===== src/rtl/requant_pkg.sv =====
// Shared widths, output limits and the per-beat sideband record for the
// INT32 -> INT8 requantization pipeline.
package requant_pkg;

    localparam int ACC_W   = 32;
    localparam int SCALE_W = 16;
    localparam int SHIFT_W = 5;
    localparam int OUT_W   = 8;
    localparam int PROD_W  = ACC_W + SCALE_W;

    localparam int OUT_MAX = 127;
    localparam int OUT_MIN = -128;

    typedef struct packed {
        logic signed [ACC_W-1:0]   acc;
        logic signed [SCALE_W-1:0] scale;
        logic        [SHIFT_W-1:0] shift;
        logic signed [OUT_W-1:0]   zp;
    } requant_beat_t;

endpackage


===== src/rtl/requant_unit_rounding_shifter.sv =====
// Combinational round-half-up arithmetic right shift of the signed product.
// The result is one bit wider than the product so the rounding bias never overflows.
module rounding_shifter #(
    parameter int PROD_WIDTH  = 48,
    parameter int SHIFT_WIDTH = 5
) (
    input  logic signed [PROD_WIDTH-1:0]  prod,
    input  logic        [SHIFT_WIDTH-1:0] shift,
    output logic signed [PROD_WIDTH:0]    rounded
);

    localparam int R_WIDTH = PROD_WIDTH + 1;

    logic signed [R_WIDTH-1:0] prod_ext;
    logic signed [R_WIDTH-1:0] bias;
    logic signed [R_WIDTH-1:0] biased;

    always_comb begin
        prod_ext = R_WIDTH'(prod);
        // Half an output LSB; only meaningful when shift is non-zero.
        bias     = R_WIDTH'(1) << (shift - SHIFT_WIDTH'(1));
        biased   = prod_ext + bias;
        if (shift == '0) begin
            rounded = prod_ext;
        end else begin
            rounded = biased >>> shift;
        end
    end

endmodule


===== src/rtl/requant_unit.sv =====
// Three-stage valid/ready requantizer: multiply, rounding shift + zero point, saturate.
// Build option: define REQUANT_RELU_EN to clamp the low end at the zero point instead of -128.
module requant_unit
    import requant_pkg::*;
#(
    parameter int ACC_WIDTH   = ACC_W,
    parameter int SCALE_WIDTH = SCALE_W,
    parameter int SHIFT_WIDTH = SHIFT_W,
    parameter int OUT_WIDTH   = OUT_W
) (
    input  logic                          clk,
    input  logic                          rst_n,
    input  logic                          flush,
    input  logic                          in_valid,
    output logic                          in_ready,
    input  logic signed [ACC_WIDTH-1:0]   acc_in,
    input  logic signed [SCALE_WIDTH-1:0] scale_in,
    input  logic        [SHIFT_WIDTH-1:0] shift_in,
    input  logic signed [OUT_WIDTH-1:0]   zero_point_in,
    output logic                          out_valid,
    input  logic                          out_ready,
    output logic signed [OUT_WIDTH-1:0]   data_out,
    output logic                          sat_out
);

    localparam int PROD_WIDTH = ACC_WIDTH + SCALE_WIDTH;
    localparam int R_WIDTH    = PROD_WIDTH + 1;
    localparam int V_WIDTH    = PROD_WIDTH + 2;

    localparam logic signed [V_WIDTH-1:0] V_MAX = V_WIDTH'(OUT_MAX);
    localparam logic signed [V_WIDTH-1:0] V_MIN = V_WIDTH'(OUT_MIN);

    requant_beat_t in_beat;

    logic s1_valid, s2_valid, s3_valid;
    logic s1_ready, s2_ready, s3_ready;
    logic in_fire;

    logic signed [PROD_WIDTH-1:0]  s1_prod;
    logic        [SHIFT_WIDTH-1:0] s1_shift;
    logic signed [OUT_WIDTH-1:0]   s1_zp;
    logic signed [R_WIDTH-1:0]     s1_rounded;
    logic signed [V_WIDTH-1:0]     s1_v;

    logic signed [V_WIDTH-1:0]     s2_v;
`ifdef REQUANT_RELU_EN
    logic signed [OUT_WIDTH-1:0]   s2_zp;
`endif

    logic signed [V_WIDTH-1:0]     lo_bound;
    logic signed [OUT_WIDTH-1:0]   sat_data;
    logic                          sat_flag;

    logic signed [OUT_WIDTH-1:0]   s3_data;
    logic                          s3_sat;

    assign in_beat = '{acc: acc_in, scale: scale_in, shift: shift_in, zp: zero_point_in};

    // Each stage frees up when it is empty or its content moves on; bubbles collapse.
    assign s3_ready = !s3_valid || out_ready;
    assign s2_ready = !s2_valid || s3_ready;
    assign s1_ready = !s1_valid || s2_ready;
    assign in_ready = s1_ready && !flush;
    assign in_fire  = in_valid && in_ready;

    rounding_shifter #(
        .PROD_WIDTH  (PROD_WIDTH),
        .SHIFT_WIDTH (SHIFT_WIDTH)
    ) u_rounding_shifter (
        .prod    (s1_prod),
        .shift   (s1_shift),
        .rounded (s1_rounded)
    );

    assign s1_v = V_WIDTH'(s1_rounded) + V_WIDTH'(s1_zp);

    always_comb begin
        lo_bound = V_MIN;
`ifdef REQUANT_RELU_EN
        lo_bound = V_WIDTH'(s2_zp);
`endif
        sat_data = s2_v[OUT_WIDTH-1:0];
        sat_flag = 1'b0;
        if (s2_v > V_MAX) begin
            sat_data = OUT_WIDTH'(OUT_MAX);
            sat_flag = 1'b1;
        end else if (s2_v < lo_bound) begin
            sat_data = lo_bound[OUT_WIDTH-1:0];
            sat_flag = 1'b1;
        end
    end

    always_ff @(posedge clk) begin
        if (!rst_n) begin
            s1_valid <= 1'b0;
            s2_valid <= 1'b0;
            s3_valid <= 1'b0;
            s1_prod  <= '0;
            s1_shift <= '0;
            s1_zp    <= '0;
            s2_v     <= '0;
`ifdef REQUANT_RELU_EN
            s2_zp    <= '0;
`endif
            s3_data  <= '0;
            s3_sat   <= 1'b0;
        end else if (flush) begin
            s1_valid <= 1'b0;
            s2_valid <= 1'b0;
            s3_valid <= 1'b0;
        end else begin
            if (s1_ready) s1_valid <= in_fire;
            if (s2_ready) s2_valid <= s1_valid;
            if (s3_ready) s3_valid <= s2_valid;

            if (in_fire) begin
                s1_prod  <= PROD_WIDTH'(in_beat.acc) * PROD_WIDTH'(in_beat.scale);
                s1_shift <= in_beat.shift;
                s1_zp    <= in_beat.zp;
            end
            if (s2_ready && s1_valid) begin
                s2_v  <= s1_v;
`ifdef REQUANT_RELU_EN
                s2_zp <= s1_zp;
`endif
            end
            // Output registers only change on a real load, so a stalled beat holds still.
            if (s3_ready && s2_valid) begin
                s3_data <= sat_data;
                s3_sat  <= sat_flag;
            end
        end
    end

    assign out_valid = s3_valid;
    assign data_out  = s3_data;
    assign sat_out   = s3_sat;

endmodule


===== config.mk =====
export PLATFORM = ihp-sg13g2
export DESIGN_NAME = requant_unit
export DESIGN_NICKNAME = d
export VERILOG_FILES = /design/src/rtl/requant_pkg.sv /design/src/rtl/requant_unit_rounding_shifter.sv /design/src/rtl/requant_unit.sv
export SDC_FILE = /design/constraint.sdc
export NUM_CORES = 2
export LEC_CHECK = 0
export ABC_AREA = 1
export ABC_CLOCK_PERIOD_IN_PS = 5400
export BUFFER_PORTS_ARGS = -buffer_cell sg13g2_buf_2
export CAP_MARGIN = 10
export CORE_UTILIZATION = 61
export DETAILED_ROUTE_END_ITERATION = 16
export PLACE_DENSITY = 0.8
export SYNTH_ARGS = -nofsm -noshare
export SYNTH_HDL_FRONTEND = slang
export SYNTH_HIERARCHICAL = 1
export SYNTH_SLANG_ARGS = --single-unit

===== constraint.sdc =====
create_clock -name clk -period 5.4 [get_ports clk]
set_input_delay 0.54 -clock clk [delete_from_list [all_inputs] [get_ports clk]]
set_output_delay 0.54 -clock clk [all_outputs]
set_load 0.05 [all_outputs]

==> out/results.txt <==
Vias per Instance: 5.93
Routing usage on Metal3: 20.5%
Number of cells traversed by the worst register-to-register path: 71
Fin Clk Skew: 29.1 ps
Detailed-router iteration count before antenna repair: 5
Layout area overhead: 11.8%
Total placed instance area: 60900 um^2
Class of the tightest hold or removal check: reg2reg
Worst hold path startpoint: data_out[7]$_SDFFE_PN0P_
Filler Cell Count: 4954
Metal2 WL: 66.0 mm
Max frequency: 144 MHz
Placeable Area: 94200 um^2
Worst slew margin relative to its limit: 84.9%
Top flip-flop cell by instance count after synthesis: sg13g2_dfrbpq_1
Routed length per placed instance: 21.3 um
Iter 0 DRT Violations: 2740
Cell count after placement: 6008
Cell mode on critical path: sg13g2_buf_1
Global routing's busiest layer: Metal2
Sort of element at the end of the critical path: flip-flop
Setup WS pre-CTS: -513 ps
CTS sink count: 123
Final period utilization: 129%
Number of distinct library cells after synthesis: 38
Cell depth of the worst hold path: 2
Final hold viol count: 0
Number of routed nets with antenna violations: 0
Number of buffers on the longest clock path: 3
Sequential area share after synthesis: 10.4%
Fraction of final layout cells with drive strength greater than 1: 5.85%
Critical path class: reg2reg
DP Wirelength: 98.8 mm
Metal3 routed wirelength: 50.7 mm
Global-route wire length before repair: 219 mm
Post-CTS clock slew at the launch and capture registers of the worst setup and hold paths: 30 ps
Result of the run: complete, but fails checks
Number of remaining DRC errors: 0
Number of global-route vias before repair: 35986
Number of buffers added on ports: 76
Well-tap cell count: 0
Total grt overflow: 0
Weighted congestion at the end of routability-driven global placement: 0.503
Final setup vio count: 38
Antenna diode count: 0
Die Area: 118000 um^2
Max-Cap Viols: 0
Metal4 wire len: 16.4 mm
Non-filler cells in the finished layout: 6270
Maximum cell stage delay along the critical path: 220 ps
Reg-to-Reg Start: s1_shift[1]$_SDFFE_PN0P_
Launching element type of the critical path: flip-flop
Source-to-sink clock delay at the later pin of the worst-skew pair: 310 ps
Startpoint of the worst setup timing path: s1_shift[1]$_SDFFE_PN0P_
Synthesized flop and latch total: 123
Global routing usage on Metal4: 3.79%
Number of instances in the synthesized netlist: 5512
Finished Cell Area: 64900 um^2
Die outline height: 343 um
Slew at the pin closest to its max-slew limit: 379 ps
Final Max Tran Viols: 0
Area of the mapped netlist: 58000 um^2
Final worst path period need: 6970 ps
Metal2 Usage GRT: 37.4%
Routed vias: 37207
Worst path slowest cell: sg13g2_dfrbpq_2
Most common cell after layout, fill and taps aside: sg13g2_nand2_1
WP data arrival: 7140 ps
Violated checks: fanout limit, setup timing
Crit path required time: 5570 ps
Wire length after detailed routing: 133 mm
Synthesized area per cell: 10.5 um^2
Fin worst setup slack: -1570 ps
Number of top-level pins: 77
Placement row count: 81
Maximum number of pins on one net before global-route repair: 17
GR Util All Layers: 14.9%
Floorplan die width: 343 um
Max-fanout violation count: 1
CTS tree: built
Root cell of the clock tree: sg13g2_buf_16
Yosys synthesis warning count: 4
Unrepaired setup endpoints after global routing: yes
Number of buffers inserted during clock tree synthesis: 49
Initial antenna violation count: 0
Most used cells in the layout excluding fill and tap cells: sg13g2_nand2_1, sg13g2_buf_1, sg13g2_xor2_1
Starting density of the core: 61.6%
Peak fanout along the critical path: 5
Final Net Count: 6332
Number of levels in the clock H-tree: 5
## path summary, 6_finish.rpt
| path | end | slack, ps |
|---|---|---|
| max reg2reg | s2_v[47]$_SDFFE_PN0P_ | -1570 |
| min | data_out[7]$_SDFFE_PN0P_ | 290 |
| max | s2_v[47]$_SDFFE_PN0P_ | -1570 |
| min reg2reg | data_out[7]$_SDFFE_PN0P_ | 290 |
## stage by stage
stage	hold slack (ps)	utilization, %	setup TNS (ps)
2_1_floorplan	264	-	-2280
3_3_place_gp	277	64.6	-2330
3_5_place_dp	280	64.6	-5120
4_1_cts	286	69.8	-6800
5_1_grt	304	68.8	-45900
6_report	291	68.8	-35050
## final cells by class
class	count	area (um^2)	share of cell area, %
clock buffer	50	2230	3.44
inverter	514	2830	4.36
tie	123	893	1.38
multi-input combinational	4606	46400	71.5
clock inverter	5	27.2	0.0420
sequential	123	6030	9.30
timing repair buffer	849	6450	9.95
## critical path: cells and delay by family, from the launching register on
family	cells	cell delay, ps
compound gates	15	1630
xor+xnor	4	560
buf+inv	17	1280
flops	1	220
simple gates	35	3190
## per-layer routing
layer | vias to the layer above | share of wire [%]
Metal1 | 18832 | -
Metal2 | 16234 | 49
Metal3 | 2086 | 38
Metal4 | 55 | 12
Metal5 | - | 0.22
## state kept, by name, summed over array words and instances (netlist names)
| register | count |
|---|---|
| s1_valid | 1 |
| s2_valid | 1 |
| data_out | 8 |
| s1_zp | 8 |
| sat_out | 1 |
| s1_prod | 48 |
| s1_shift | 5 |
| out_valid | 1 |
| s2_v | 50 |
## cells by family after synthesis
logic type / Yosys count / synth area share (%)
buf+inv: 782 / 9.95
compound gates: 971 / 16.4
other cells: 1 / 0.0125
simple gates: 2538 / 35.8
xor+xnor: 1095 / 27.4
flops: 123 / 10.4
mux: 2 / 0.0626
## Yosys cell counts (4+ instances only)
cell	number	area [um^2]
sg13g2_a21o_1	160	2030
sg13g2_a21oi_1	480	4350
sg13g2_a21oi_2	6	87.1
sg13g2_a221oi_1	10	145
sg13g2_a22oi_1	22	239
sg13g2_and2_1	190	1720
sg13g2_and3_1	6	76.2
sg13g2_buf_1	146	1060
sg13g2_buf_16	10	454
sg13g2_buf_2	65	590
sg13g2_buf_4	28	406
sg13g2_buf_8	19	448
sg13g2_dfrbpq_1	123	6030
sg13g2_inv_1	508	2770
sg13g2_inv_2	4	29.0
sg13g2_nand2_1	1023	7420
sg13g2_nand2_2	132	1440
sg13g2_nand2b_1	181	1640
sg13g2_nand2b_2	5	72.6
sg13g2_nand3_1	323	2930
sg13g2_nand3b_1	7	88.9
sg13g2_nand4_1	22	240
sg13g2_nor2_1	473	3430
sg13g2_nor2_2	6	65.3
sg13g2_nor2b_1	94	853
sg13g2_nor2b_2	6	76.2
sg13g2_nor3_1	43	390
sg13g2_nor4_1	16	174
sg13g2_o21ai_1	293	2660
sg13g2_or2_1	6	54.4
sg13g2_xnor2_1	524	7610
sg13g2_xor2_1	571	8290
## timing repair
action / in CTS / in global routing
hold buffers: 0 / 0
pin swaps: 28 / 46
setup endpoints to repair: 17 / 43
gates resized for setup: 20 / 39
setup buffers: 375 / 36
Power is not shown: default switching activity piles up to over one toggle a cycle in this logic, so the estimate is an artifact.
